**config.mk**
```make
export PLATFORM = asap7
export DESIGN_NAME = ekf_stage_host
export DESIGN_NICKNAME = d
export VERILOG_FILES = /design/src/rtl/ekf_host_pkg.sv /design/src/rtl/ekf_cmd_fifo.sv /design/src/rtl/ekf_stage_host.sv
export SDC_FILE = /design/constraint.sdc
export NUM_CORES = 1
export LEC_CHECK = 0
export BUFFER_PORTS_ARGS = -buffer_cell BUFx2_ASAP7_75t_R
export CORE_ASPECT_RATIO = 1.5
export CORE_MARGIN = 2.5
export CORE_UTILIZATION = 50
export CORNER = WC
export DETAILED_ROUTE_END_ITERATION = 10
export PLACE_DENSITY_LB_ADDON = 0.2
export SLEW_MARGIN = 20
export SYNTH_ARGS = -nofsm -noshare
export SYNTH_HDL_FRONTEND = slang
export SYNTH_SLANG_ARGS = --single-unit
```
**constraint.sdc**
```tcl
# times in ps, capacitances in fF
create_clock -name clk -period 1650 [get_ports clk]
set_clock_uncertainty 15 [all_clocks]
set_input_delay 165 -clock clk [delete_from_list [all_inputs] [get_ports clk]]
set_output_delay 165 -clock clk [all_outputs]
set_load 5 [all_outputs]
```
**src/rtl/ekf_host_pkg.sv**
```systemverilog
// Shared encodings for the EKF stage host: command ops, stage bits, FSM states.
package ekf_host_pkg;

    // Command opcodes as carried on cmd_op / done_op.
    typedef enum logic [1:0] {
        OP_PREDICT = 2'd0,
        OP_NEWLM   = 2'd1,
        OP_UPDATE  = 2'd2,
        OP_CLEAR   = 2'd3
    } op_e;

    // Bit positions inside the one-hot stage_val / stage_rdy vectors.
    localparam int STG_PREDICT = 0;
    localparam int STG_NEWLM   = 1;
    localparam int STG_UPDATE  = 2;
    localparam int STG_W       = 3;

    // Host sequencer states.
    typedef enum logic [1:0] {
        ST_IDLE  = 2'd0,
        ST_CHECK = 2'd1,
        ST_WAIT  = 2'd2,
        ST_GAP   = 2'd3
    } state_e;

    // One-hot stage request for an op; map clear never issues a stage.
    function automatic logic [STG_W-1:0] stage_onehot(input op_e op);
        logic [STG_W-1:0] v;
        v = '0;
        case (op)
            OP_PREDICT: v[STG_PREDICT] = 1'b1;
            OP_NEWLM:   v[STG_NEWLM]   = 1'b1;
            OP_UPDATE:  v[STG_UPDATE]  = 1'b1;
            default:    v = '0;
        endcase
        return v;
    endfunction

endpackage

```
**src/rtl/ekf_cmd_fifo.sv**
```systemverilog
// Command FIFO: pointer-based ring buffer whose read port is registered on pop.
module ekf_cmd_fifo #(
    parameter int W     = 8,
    parameter int DEPTH = 4
) (
    input  logic         clk,
    input  logic         rst_n,
    input  logic         push,
    input  logic [W-1:0] wr_data,
    input  logic         pop,
    output logic [W-1:0] rd_data,
    output logic         full,
    output logic         empty
);
    localparam int AW = $clog2(DEPTH);

    logic [W-1:0] mem [DEPTH];
    logic [AW:0]  wr_ptr;
    logic [AW:0]  rd_ptr;
    logic         do_push;
    logic         do_pop;

    // Extra pointer bit tells full from empty when the indices match.
    assign empty   = (wr_ptr == rd_ptr);
    assign full    = (wr_ptr[AW] != rd_ptr[AW]) && (wr_ptr[AW-1:0] == rd_ptr[AW-1:0]);
    assign do_pop  = pop && !empty;
    assign do_push = push && (!full || do_pop);

    // Storage write; reading the same slot on a full push+pop returns the old entry.
    // NOTE: the storage array is deliberately not reset; the pointers alone decide which entries are valid.
    always_ff @(posedge clk) begin
        if (do_push) begin
            mem[wr_ptr[AW-1:0]] <= wr_data;
        end
    end

    // Pointer update and registered read port.
    // NOTE: sequential state uses non-blocking assignments so every flop samples pre-edge values.
    always_ff @(posedge clk or negedge rst_n) begin
        if (!rst_n) begin
            wr_ptr  <= '0;
            rd_ptr  <= '0;
            rd_data <= '0;
        end else begin
            if (do_push) begin
                wr_ptr <= wr_ptr + 1'b1;
            end
            if (do_pop) begin
                rd_data <= mem[rd_ptr[AW-1:0]];
                rd_ptr  <= rd_ptr + 1'b1;
            end
        end
    end

endmodule

```
**src/rtl/ekf_stage_host.sv**
```systemverilog
// EKF stage host: queues commands, validates them, issues one-hot stages and reports completion.
module ekf_stage_host
    import ekf_host_pkg::*;
#(
    parameter int DW         = 32,
    parameter int LM_W       = 10,
    parameter int MAX_LM     = 1023,
    parameter int FIFO_DEPTH = 4,
    parameter int TIMEOUT    = 4096
) (
    input  logic                 clk,
    input  logic                 sys_rst_n,
    input  logic                 cmd_valid,
    output logic                 cmd_ready,
    input  logic [1:0]           cmd_op,
    input  logic [DW-1:0]        cmd_arg0,
    input  logic [DW-1:0]        cmd_arg1,
    input  logic [LM_W-1:0]      cmd_lk,
    output logic [STG_W-1:0]     stage_val,
    input  logic [STG_W-1:0]     stage_rdy,
    output logic [LM_W-1:0]      landmark_num,
    output logic [LM_W-1:0]      l_k,
    output logic signed [DW-1:0] vlr,
    output logic signed [DW-1:0] alpha,
    output logic signed [DW-1:0] rk,
    output logic signed [DW-1:0] phi,
    output logic                 done_valid,
    output logic [1:0]           done_op,
    output logic                 done_err,
    output logic                 busy
);
    localparam int FW = 2 + 2 * DW + LM_W;
    localparam int TW = $clog2(TIMEOUT);

    state_e            state_q, state_d;
    logic [FW-1:0]     fifo_rd;
    logic              fifo_full, fifo_empty, push, pop;
    op_e               q_op;
    logic [DW-1:0]     q_arg0, q_arg1;
    logic [LM_W-1:0]   q_lk;
    logic [TW-1:0]     tmo_q, tmo_d;
    logic [STG_W-1:0]  stage_val_d;
    logic [LM_W-1:0]   lm_d, lk_d;
    logic [DW-1:0]     vlr_d, alpha_d, rk_d, phi_d;
    logic              done_valid_d, done_err_d;
    logic [1:0]        done_op_d;

    // A full FIFO still accepts a push in the cycle the sequencer pops it.
    assign pop       = (state_q == ST_IDLE) && !fifo_empty;
    assign cmd_ready = sys_rst_n && (!fifo_full || pop);
    assign push      = cmd_valid && cmd_ready;
    assign busy      = (state_q != ST_IDLE) || !fifo_empty;

    ekf_cmd_fifo #(.W(FW), .DEPTH(FIFO_DEPTH)) u_fifo (
        .clk     (clk),
        .rst_n   (sys_rst_n),
        .push    (push),
        .wr_data ({cmd_op, cmd_arg0, cmd_arg1, cmd_lk}),
        .pop     (pop),
        .rd_data (fifo_rd),
        .full    (fifo_full),
        .empty   (fifo_empty)
    );

    // The FIFO read register is the current command; it holds until the next pop.
    assign q_op   = op_e'(fifo_rd[FW-1 -: 2]);
    assign q_arg0 = fifo_rd[FW-3 -: DW];
    assign q_arg1 = fifo_rd[LM_W +: DW];
    assign q_lk   = fifo_rd[LM_W-1:0];

    // Next-state, operand loading, completion reporting and timeout counting.
    // NOTE: every target gets a default first, so no path through the case can infer a latch.
    always_comb begin
        state_d      = state_q;
        tmo_d        = tmo_q;
        stage_val_d  = stage_val;
        lm_d         = landmark_num;
        lk_d         = l_k;
        vlr_d        = vlr;
        alpha_d      = alpha;
        rk_d         = rk;
        phi_d        = phi;
        done_valid_d = 1'b0;
        done_op_d    = '0;
        done_err_d   = 1'b0;
        case (state_q)
            ST_IDLE: begin
                if (!fifo_empty) state_d = ST_CHECK;
            end
            ST_CHECK: begin
                state_d   = ST_IDLE;
                done_op_d = q_op;
                if (q_op == OP_CLEAR) begin
                    lm_d         = '0;
                    done_valid_d = 1'b1;
                end else if ((q_op == OP_NEWLM && landmark_num == LM_W'(MAX_LM)) ||
                             (q_op == OP_UPDATE && q_lk >= landmark_num)) begin
                    done_valid_d = 1'b1;
                    done_err_d   = 1'b1;
                end else begin
                    done_op_d = '0;
                    if (q_op == OP_PREDICT) begin
                        vlr_d   = q_arg0;
                        alpha_d = q_arg1;
                    end else begin
                        rk_d  = q_arg0;
                        phi_d = q_arg1;
                        lk_d  = (q_op == OP_NEWLM) ? landmark_num : q_lk;
                    end
                    stage_val_d = stage_onehot(q_op);
                    tmo_d       = '0;
                    state_d     = ST_WAIT;
                end
            end
            ST_WAIT: begin
                if (|(stage_rdy & stage_val)) begin
                    stage_val_d  = '0;
                    done_valid_d = 1'b1;
                    done_op_d    = q_op;
                    if (stage_val[STG_NEWLM]) lm_d = landmark_num + LM_W'(1);
                    state_d = ST_GAP;
                end else if (tmo_q == TW'(TIMEOUT - 1)) begin
                    stage_val_d  = '0;
                    done_valid_d = 1'b1;
                    done_op_d    = q_op;
                    done_err_d   = 1'b1;
                    state_d      = ST_GAP;
                end else begin
                    tmo_d = tmo_q + TW'(1);
                end
            end
            ST_GAP: begin
                state_d = ST_IDLE;
            end
            default: state_d = ST_IDLE;
        endcase
    end

    // Sequencer state register.
    always_ff @(posedge clk or negedge sys_rst_n) begin
        if (!sys_rst_n) state_q <= ST_IDLE;
        else            state_q <= state_d;
    end

    // Registered stage outputs, operands, map count and completion record.
    always_ff @(posedge clk or negedge sys_rst_n) begin
        if (!sys_rst_n) begin
            tmo_q        <= '0;
            stage_val    <= '0;
            landmark_num <= '0;
            l_k          <= '0;
            vlr          <= '0;
            alpha        <= '0;
            rk           <= '0;
            phi          <= '0;
            done_valid   <= 1'b0;
            done_op      <= '0;
            done_err     <= 1'b0;
        end else begin
            tmo_q        <= tmo_d;
            stage_val    <= stage_val_d;
            landmark_num <= lm_d;
            l_k          <= lk_d;
            vlr          <= vlr_d;
            alpha        <= alpha_d;
            rk           <= rk_d;
            phi          <= phi_d;
            done_valid   <= done_valid_d;
            done_op      <= done_op_d;
            done_err     <= done_err_d;
        end
    end

endmodule

```
# Word-level counts from Yosys, hierarchy flattened
# Memory sizes are Yosys's and may differ from the RTL's. A register that Yosys moved wholly into a read port is not among the register bits.
# Index checks and enable logic that the tools add are counted.
# op_classes
add_sub_neg	4
mul	0
n_div	0
order_cmp	1
eq_ne	20
shifts	0
n_mux	39
bitwise	4
reduce_logical	26
# op_table
cell	n
$mux W12	4
$mux W10	4
$pmux W12 S2	1
$pmux W10 S2	1
$mux W2	9
$ne A2 B2 Y1 const B	8
$reduce_and A4 Y1	4
$add A12 B1 Y12 const B	1
$eq A12 B12 Y1 const B	1
$mux W3	4
$mux W1	11
$add A10 B1 Y10 const B	1
$eq A10 B10 Y1 const B	1
$ge A10 B10 Y1	1
$eq A2 B2 Y1 const B	4
$logic_and A1 B1 Y1	8
$pmux W2 S4	1
$add A3 B1 Y3 const B	2
$pmux W3 S2	1
$reduce_and A5 Y1	1
$eq A2 B1 Y1 const B	2
$logic_not A2 Y1	2
$logic_or A1 B1 Y1	4
$pmux W1 S2	2
11 further kinds	16
# totals
reg_bits	175
latchBits	0
mem_bits_rw	304
mem_bits_ro	0
input_bits	82
wordCells	109
memories	1
# mem_list
name	words	word_bits	rd	rd_ports_with_merged_regs	wr	line_no	rtl
u_fifo.mem	4	76	1	1	1	ekf_cmd_fifo.sv:17	logic [W-1:0] mem [DEPTH];

# Depth between registers and ports, before layout
# Gate-level depths: netlist (run 1).
# depth
word_depth	9
ltp_mapped	11
depth_no_buf	7

# Hierarchy
# Synthesis (run 1) repeated with hierarchy kept, for this count alone.
# hier_totals
hier_cells	2827
hier_area_um2	385.583
# modules_own_cells
mod	instances	cells_each	area_per_inst_um2	seq_area_each_um2
ekf_cmd_fifo	1	1959	260.982	119.731
ekf_stage_host	1	868	124.601	64.065

# Least setup slack after synthesis (run 1)
# No wires, ideal clock.
# synth_timing
kind	register to register
startpoint	register tmo_q[1]
endpoint	register tmo_q[1]
arrival_time_ps	551.3
required_time_ps	1599.6
path_slack_ps	1048.3
stages_incl_launch_ff	9
path_cell_list	DFFASRHQNx1 BUFx6f OR4x1 OR5x1 OR2x2 OA211x2 AO21x1 AOI21x1 OA31x2
# synth_via
elab_chain_len	4
elab_cells_between_ends	7
# synth_lines
item	line_no	rtl
from (decl)	ekf_stage_host.sv:41	logic [TW-1:0] tmo_q, tmo_d;
from (signal assigned)	ekf_stage_host.sv:160	tmo_q <= tmo_d;
$add A12 B1 Y12	ekf_stage_host.sv:129	tmo_d = tmo_q + TW'(1);
$mux W12	ekf_stage_host.sv:122	end else if (tmo_q == TW'(TIMEOUT - 1)) begin
$mux W12	ekf_stage_host.sv:116	if (|(stage_rdy & stage_val)) begin
$pmux W12 S2	ekf_stage_host.sv:86	case (state_q)
# Parallel ways exist; a longest one is shown, timed or not. The select of a mux whose other input is x is not followed.
# A chain may end at the register's enable or synchronous reset.

# Worst setup path in the final report (run 1)
# layout_timing
startpoint	register landmark_num[4]
endpoint	register rk[15]
# layout_via
elab_chain_len	5
elab_cells_between_ends	7
# layout_lines
item	line_no	rtl
from (decl)	ekf_stage_host.sv:21	output logic [LM_W-1:0] landmark_num,
from (signal assigned)	ekf_stage_host.sv:162	landmark_num <= lm_d;
$ge A10 B10 Y1 / $eq A10 B10 Y1 (equally long branches)	ekf_stage_host.sv:97, ekf_stage_host.sv:96	
$logic_and A1 B1 Y1, on equally long branches	ekf_stage_host.sv:97, ekf_stage_host.sv:96	
$logic_or A1 B1 Y1 (*)	ekf_stage_host.sv:96	end else if ((q_op == OP_NEWLM && landmark_num == LM_W'(MAX_LM)) ||
$not A1 Y1 (no source line) (*)	n/a	
$reduce_and A4 Y1 (no source line) (*)	n/a	
to (signal assigned)	ekf_stage_host.sv:166	rk <= rk_d;
to (decl)	ekf_stage_host.sv:25	output logic signed [DW-1:0] rk,
# Mark *: on every way between the ends. The rest lies on a longest branch, timed or not.

==> results of run 1 <==
registers in the layout, indices dropped and copies added (netlist names), 12 cells and up:
signal,cells
alpha,32
phi,32
rk,32
tmo_q,12
u_fifo.mem,304
u_fifo.rd_data,76
vlr,32
cells in the mapped netlist (2+ instances only):
library cell / count
OA211x2: 155
AOI21x1: 142
OAI21x1: 10
OR4x1: 4
OR3x1: 16
DFFHQNx1: 304
OA31x2: 9
AO21x1: 391
NOR2x1: 312
AO22x1: 3
XOR2x2: 2
NAND2x1: 157
XNOR2x2: 15
BUFx2: 181
OR5x1: 2
OR2x2: 5
OA222x2: 2
MAJx2: 2
OAI22x1: 10
AO221x1: 11
INVx1: 334
DFFASRHQNx1: 251
AND3x1: 80
AND2x2: 109
BUFx3: 2
AO32x1: 2
OA21x2: 68
worst max-delay path, delay by kind of cell (launching register included):
kind	cells	cell delay (ps)
AO/OA/AOI/OAI	1	18
buffers and inverters	4	257
flip-flops	1	134
AND/OR/NAND/NOR	4	353
cell families after synthesis:
| group | synth area share |
|---|---|
| AOI/OAI and AO/OA | 0.234 |
| xor gates and xnor gates | 0.00758 |
| adders and majority gates | 0.000730 |
| buffers and inverters | 0.0786 |
| DFF | 0.511 |
| other | 0.000122 |
| and+or+nand+nor | 0.168 |
final timing paths:
path | slack [ps] | from | endpoint | cells after the start
setup / recovery | 819 | landmark_num[4] | rk[15] | 9
hold / removal | 27 | sys_rst_n | l_k[8] | 2
setup reg to reg | 819 | landmark_num[4] | rk[15] | 9
hold reg to reg | 69 | phi[25] | phi[25] | 1
max in group asynchronous | 1295 | sys_rst_n | phi[23] | 4
min in group clk | 38 | cmd_lk[2] | u_fifo.mem[3][2] | 2
power by group through the flow:
stage / Combinational [mW] / Sequential (mW) / Clock, mW
2_1_floorplan: 0.644 / 0.698 / 0
3_3_place_gp: 0.741 / 0.714 / 0
3_5_place_dp: 0.752 / 0.716 / 0
4_1_cts: 0.754 / 0.707 / 0.246
5_1_grt: 0.812 / 0.717 / 0.255
6_report: 0.768 / 0.707 / 0.243
layer usage:
metal,global-route usage,up-vias
M7,0,-
M6,0,0
M5,0.0219,2
M4,0.0272,177
M3,0.178,1130
M2,0.195,12780
M1,-,8929
layout make-up:
class / instances / area, um^2
multi-input combinational: 1515 / 147
sequential: 555 / 184
tie: 251 / 11.0
tap: 240 / 7.00
timing repair buffer: 287 / 26.6
inverter: 334 / 14.7
clock buffer: 44 / 13.0
fill: 3564 / 302
clock inverter: 10 / 0.831
timing repair:
item	4_1_cts	5_1_grt
setup buffers	0	0
hold buffers	1	0
hold endpoints to repair	7	0
through the flow:
stage           util  total power, mW  hold slack (ps)
2_1_floorplan      -             1.34             65.9
3_3_place_gp   0.544             1.46             69.3
3_5_place_dp   0.545             1.47             69.4
4_1_cts        0.564             1.71             19.5
6_report       0.572             1.72             27.0
5_1_grt        0.572             1.78             16.2
==> results.py, run 1 <==
metrics = {
    "status": {
        "outcome": "finished, final reports clean",
    },
    "floorplanning": {
        "coreArea_um2": 707,
        "start_util": 0.509,
        "die_x_um": 26.9,
        "rows": 120,
        "dieArea_um2": 1020,
        "io_pins": 239,
        "die_height_um": 37.8,
    },
    "pwr": {
        "pwr-share-comb": 0.447,
        "swShare": 0.360,
        "p_int_mw": 1.10,
        "seqPwrFrac": 0.411,
        "p_leak_nw": 4110,
        "pwr-share-clk": 0.141,
        "peakVddDrop_v": 0.00286,
        "cellPowerDensity_nw_per_um2": 4250,
        "p_switching_uw": 618,
    },
    "clock_network": {
        "clockBufferDepth": 3,
        "clk_pin_slew_ps": 26,
        "cts_tree": "done",
        "cts_root_buffer": "BUFx8",
        "clock_latency_ps": 151,
        "cts_sinks": 555,
        "h-tree-depth": 1,
        "post_cts_resized": 0,
        "cts_buffers": 29,
    },
    "logic_synthesis": {
        "synth-seq-cells": 555,
        "seq_area_frac_synth": 0.511,
        "syn_area_um2": 360,
        "synthCells": 2590,
        "yosysWarnings": 1,
        "ys.flop_type": "DFFHQNx1",
        "yosys-top-cells-area": "DFFASRHQNx1 26%, DFFHQNx1 25%, AO21x1 9.5%",
        "yosys.area.top_type_share": 0.265,
        "avgSynthCellArea_um2": 0.139,
        "synth_top_cell_by_area": "DFFASRHQNx1",
        "yosysUniqueCellTypes": 38,
        "synthArstFlopShare": 0.452,
    },
    "min_path": {
        "hold_path_class": "in -> async",
    },
    "sta": {
        "worst_slew_pin_slew_ps": 248,
        "setup_viol": 0,
        "slew_headroom": 0.226,
        "fmax_mhz": 1200,
        "fin_crit_sh": 0.503,
        "setup_ws_ps": 819,
        "setup_tns_ps": 0,
        "finalCriticalPeriod_ps": 831,
        "maxSlewViolCount": 0,
        "rsz0062_at_grt": "false",
        "hold_viol": 0,
    },
    "setup_path": {
        "crit_slowest_cell": "DFFASRHQNx1",
        "arrival_ps": 951,
        "max_stage_delay_ps": 134,
        "critical_path_class": "reg -> reg",
        "cp_cell_sequence": "OR4x1 > OR5x1 > AND2x2 > BUFx6f > NAND2x1 > BUFx3 > BUFx12 > BUFx6f > AOI21x1",
        "worstPathRequired_ps": 1771,
        "endpoint_kind": "register",
        "cp-start-kind": "register",
        "crit_top_cell": "BUFx6f",
        "path_max_fanout": 70,
    },
    "placed_design": {
        "dp_cells": 3163,
        "pre_cts_slack_ps": 781,
        "placed_area_um2": 385,
        "gp_congestion": 0.543,
        "port-buffer-count": 238,
        "dp_hpwl_um": 5090,
    },
    "routing": {
        "drc": 0,
        "drt-m2-wl_um": 2870,
        "drtIter0Drc": 530,
        "wl_m4_um": 739,
        "drt-vias-per-instance": 7.11,
        "wire_per_inst_um": 2.35,
        "firstDrtPassIters": 4,
        "dr_wl_m3_um": 3680,
        "ant_nets": 0,
        "vias": 23018,
        "wirelength_um": 7590,
    },
    "global_routing": {
        "grt_pass1_wl_um": 11700,
        "track_usage": 0.0867,
        "first_global_vias": 21088,
        "grt_max_degree": 114,
        "grt_remaining_overflow": 0,
    },
    "finish": {
        "area_growth_pct": 12.5,
        "nets": 3055,
        "layout-drive-gt1-share": 0.239,
        "design_area_um2": 404,
        "diodes": 0,
        "final_common_cell": "AO21x1",
        "final_cells": 3236,
        "final_cell_mix": "391 x AO21x1, 333 x INVx1, 312 x NOR2x1",
    },
    "run": {
        "drv_cap": 0,
    },
}
Note: power is estimated with default switching activity, not from simulation.
==> inputs of run 2 (changes only) <==
--- a/config.mk
+++ b/config.mk
@@ -5,6 +5,7 @@
 export SDC_FILE = /design/constraint.sdc
 export NUM_CORES = 1
 export LEC_CHECK = 0
+export ABC_AREA = 1
 export BUFFER_PORTS_ARGS = -buffer_cell BUFx2_ASAP7_75t_R
 export CORE_ASPECT_RATIO = 1.5
 export CORE_MARGIN = 2.5
==> constraint.sdc (replaced) <==
# times in ps, capacitances in fF
create_clock -name clk -period 790 [get_ports clk]
set_clock_uncertainty 15 [all_clocks]
set_input_delay 79 -clock clk [delete_from_list [all_inputs] [get_ports clk]]
set_output_delay 79 -clock clk [all_outputs]
set_load 5 [all_outputs]
==> run 2 against run 1 <==
Sequential power rose by 100%; combinational power rose by 120%; count of clock-buffer cells in the layout fell by 2; clock power rose by 80%; first-iteration DRC count rose by 7.9%; largest cell class unchanged.
==> results.py, run 2 <==
metrics = {
    "logic_synthesis": {
        "yosys-top-cells-count": "376 x AO21x1, 351 x NOR2x1, 341 x INVx1",
        "synth-seq-cells": 555,
        "syn_area_um2": 368,
        "avgSynthCellArea_um2": 0.142,
        "ys.flop_type": "DFFHQNx1",
        "synthCells": 2598,
        "synth_top_cell_by_area": "DFFASRHQNx1",
        "yosys.area.top_type_share": 0.259,
        "yosys-top-cells-area": "DFFASRHQNx1 26%, DFFHQNx1 24%, AO21x1 8.9%",
        "yosysUniqueCellTypes": 39,
        "seq_area_frac_synth": 0.500,
        "synth_most_common_cell": "AO21x1",
        "synthArstFlopShare": 0.452,
        "yosysWarnings": 1,
    },
    "sta": {
        "rsz0062_at_grt": "false",
        "fmax_mhz": 1390,
        "maxSlewViolCount": 0,
        "setup_ws_ps": 71.4,
        "setup_viol": 0,
        "worst_slew_pin_slew_ps": 240,
        "setup_tns_ps": 0,
        "finalCriticalPeriod_ps": 719,
        "slew_headroom": 0.249,
        "hold_viol": 0,
        "fin_crit_sh": 0.910,
    },
    "clock_network": {
        "cts_sinks": 555,
        "cts_root_buffer": "BUFx8",
        "h-tree-depth": 1,
        "clockBufferDepth": 3,
        "cts_tree": "done",
        "cts_buffers": 29,
        "clk_pin_slew_ps": 27,
        "clock_latency_ps": 147,
    },
    "global_routing": {
        "top_usage_layer": "M2",
        "grt_max_degree": 88,
        "use_m3": 0.181,
        "first_global_vias": 22143,
        "use_m2": 0.203,
        "track_usage": 0.0868,
        "grt_remaining_overflow": 0,
        "grt_pass1_wl_um": 11900,
        "grt_util_m4": 0.0210,
    },
    "routing": {
        "drc": 0,
        "wire_per_inst_um": 2.24,
        "firstDrtPassIters": 4,
        "drtIter0Drc": 572,
        "drt-vias-per-instance": 6.93,
        "ant_nets": 0,
        "vias": 23699,
        "wirelength_um": 7650,
    },
    "finish": {
        "final_cell_mix": "424 x BUFx2, 376 x AO21x1, 351 x NOR2x1",
        "fillers": 3696,
        "largest_reg_flops": 304,
        "final_util": 0.570,
        "nets": 3238,
        "layout-drive-gt1-share": 0.229,
        "area_growth_pct": 12.8,
        "final_common_cell": "BUFx2",
        "diodes": 0,
    },
    "pwr": {
        "pwr-share-comb": 0.473,
        "p_leak_nw": 4060,
        "swShare": 0.392,
        "peakVddDrop_v": 0.00499,
        "p_switching_mw": 1.38,
        "pwr-share-clk": 0.124,
        "cellPowerDensity_nw_per_um2": 8500,
        "p_int_mw": 2.14,
        "seqPwrFrac": 0.403,
    },
    "placed_design": {
        "pre_cts_slack_ps": 97.1,
        "port-buffer-count": 238,
        "gp_congestion": 0.543,
        "dp_hpwl_um": 5070,
    },
    "status": {
        "outcome": "finished, final reports clean",
    },
    "floorplanning": {
        "die_height_um": 38.2,
        "die_x_um": 27.1,
        "start_util": 0.506,
        "io_pins": 239,
        "dieArea_um2": 1040,
        "rows": 122,
        "coreArea_um2": 728,
    },
    "min_path": {
        "hold_path_class": "in -> reg",
    },
    "setup_path": {
        "critical_path_class": "reg -> reg",
        "path_max_fanout": 23,
        "worstPathRequired_ps": 877,
        "arrival_ps": 805,
        "endpoint_kind": "register",
        "cp-start-kind": "register",
    },
    "run": {
        "drv_cap": 0,
    },
}
run 2: worst paths after layout:
path,cells past startpoint,slack [ps],start,endpoint
min reg2reg,1,69,tmo_q[11],tmo_q[11]
min in group asynchronous,4,11,sys_rst_n,alpha[19]
max in group asynchronous,5,490,sys_rst_n,u_fifo.rd_data[71]
max reg2reg,9,71,landmark_num[3],phi[13]
min,4,9,cmd_arg1[18],u_fifo.mem[3][28]
max,9,71,landmark_num[3],phi[13]
run 2: power by group through the flow:
stage | sequential [mW] | combinational (mW) | clock [mW]
6_report | 1.42 | 1.67 | 0.438
5_1_grt | 1.44 | 1.76 | 0.462
4_1_cts | 1.42 | 1.66 | 0.444
3_5_place_dp | 1.44 | 1.64 | 0
3_3_place_gp | 1.43 | 1.62 | 0
2_1_floorplan | 1.40 | 1.45 | 0
run 2: layout make-up:
class | count | area, um^2 | area share
repair buffers | 457 | 35.8 | 0.0864
well taps | 244 | 7.12 | 0.0172
clock inverters | 11 | 1.15 | 0.00278
clock buffers | 42 | 10.3 | 0.0249
tie cells | 251 | 11.0 | 0.0265
inverters | 349 | 15.5 | 0.0374
flip-flops and latches | 555 | 184 | 0.443
multi-input cells | 1513 | 150 | 0.362
run 2: kinds of logic (layout without fill, tap and decap cells):
family / after synthesis / after routing / share of synthesized area
AO/OA/AOI/OAI: 894 / 894 / 0.254
AND/OR/NAND/NOR: 597 / 597 / 0.144
flip-flops: 555 / 555 / 0.500
other: 1 / 251 / 0.000119
XOR/XNOR: 22 / 22 / 0.00991
buffers and inverters: 529 / 859 / 0.0922
run 2: what timing repair did:
item / CTS / global route
setup buffers: 0 / 0
endpoints found under the hold margin: 351 / 3
hold buffers: 169 / 3
run 2: layer usage:
metal / up-vias / wire length (um)
M5: 0 / 190
M2: 13171 / 2960
M7: - / 0
M3: 1142 / 3800
M1: 9227 / -
M4: 159 / 700
M6: 0 / 0
run 2: critical path, stage by stage, from the launching register on:
cell	delay, ps
DFFASRHQNx1	153
NOR2x1	63
NAND3x2	47
NOR2x1	39
AND4x1	43
AOI21x1	36
NAND2x1	32
OR2x2	100
BUFx6f	76
OAI21x1	28
run 2: per-stage QoR:
stage	std cells	hold WS, ps	instance area, um^2	total power, mW
3_5_place_dp	3193	69.5	389	3.08
4_1_cts	3415	0.156	413	3.53
5_1_grt	3422	0.678	415	3.66
6_report	3422	8.84	415	3.52
2_1_floorplan	2848	35.8	379	2.86
3_3_place_gp	3191	68.5	389	3.05
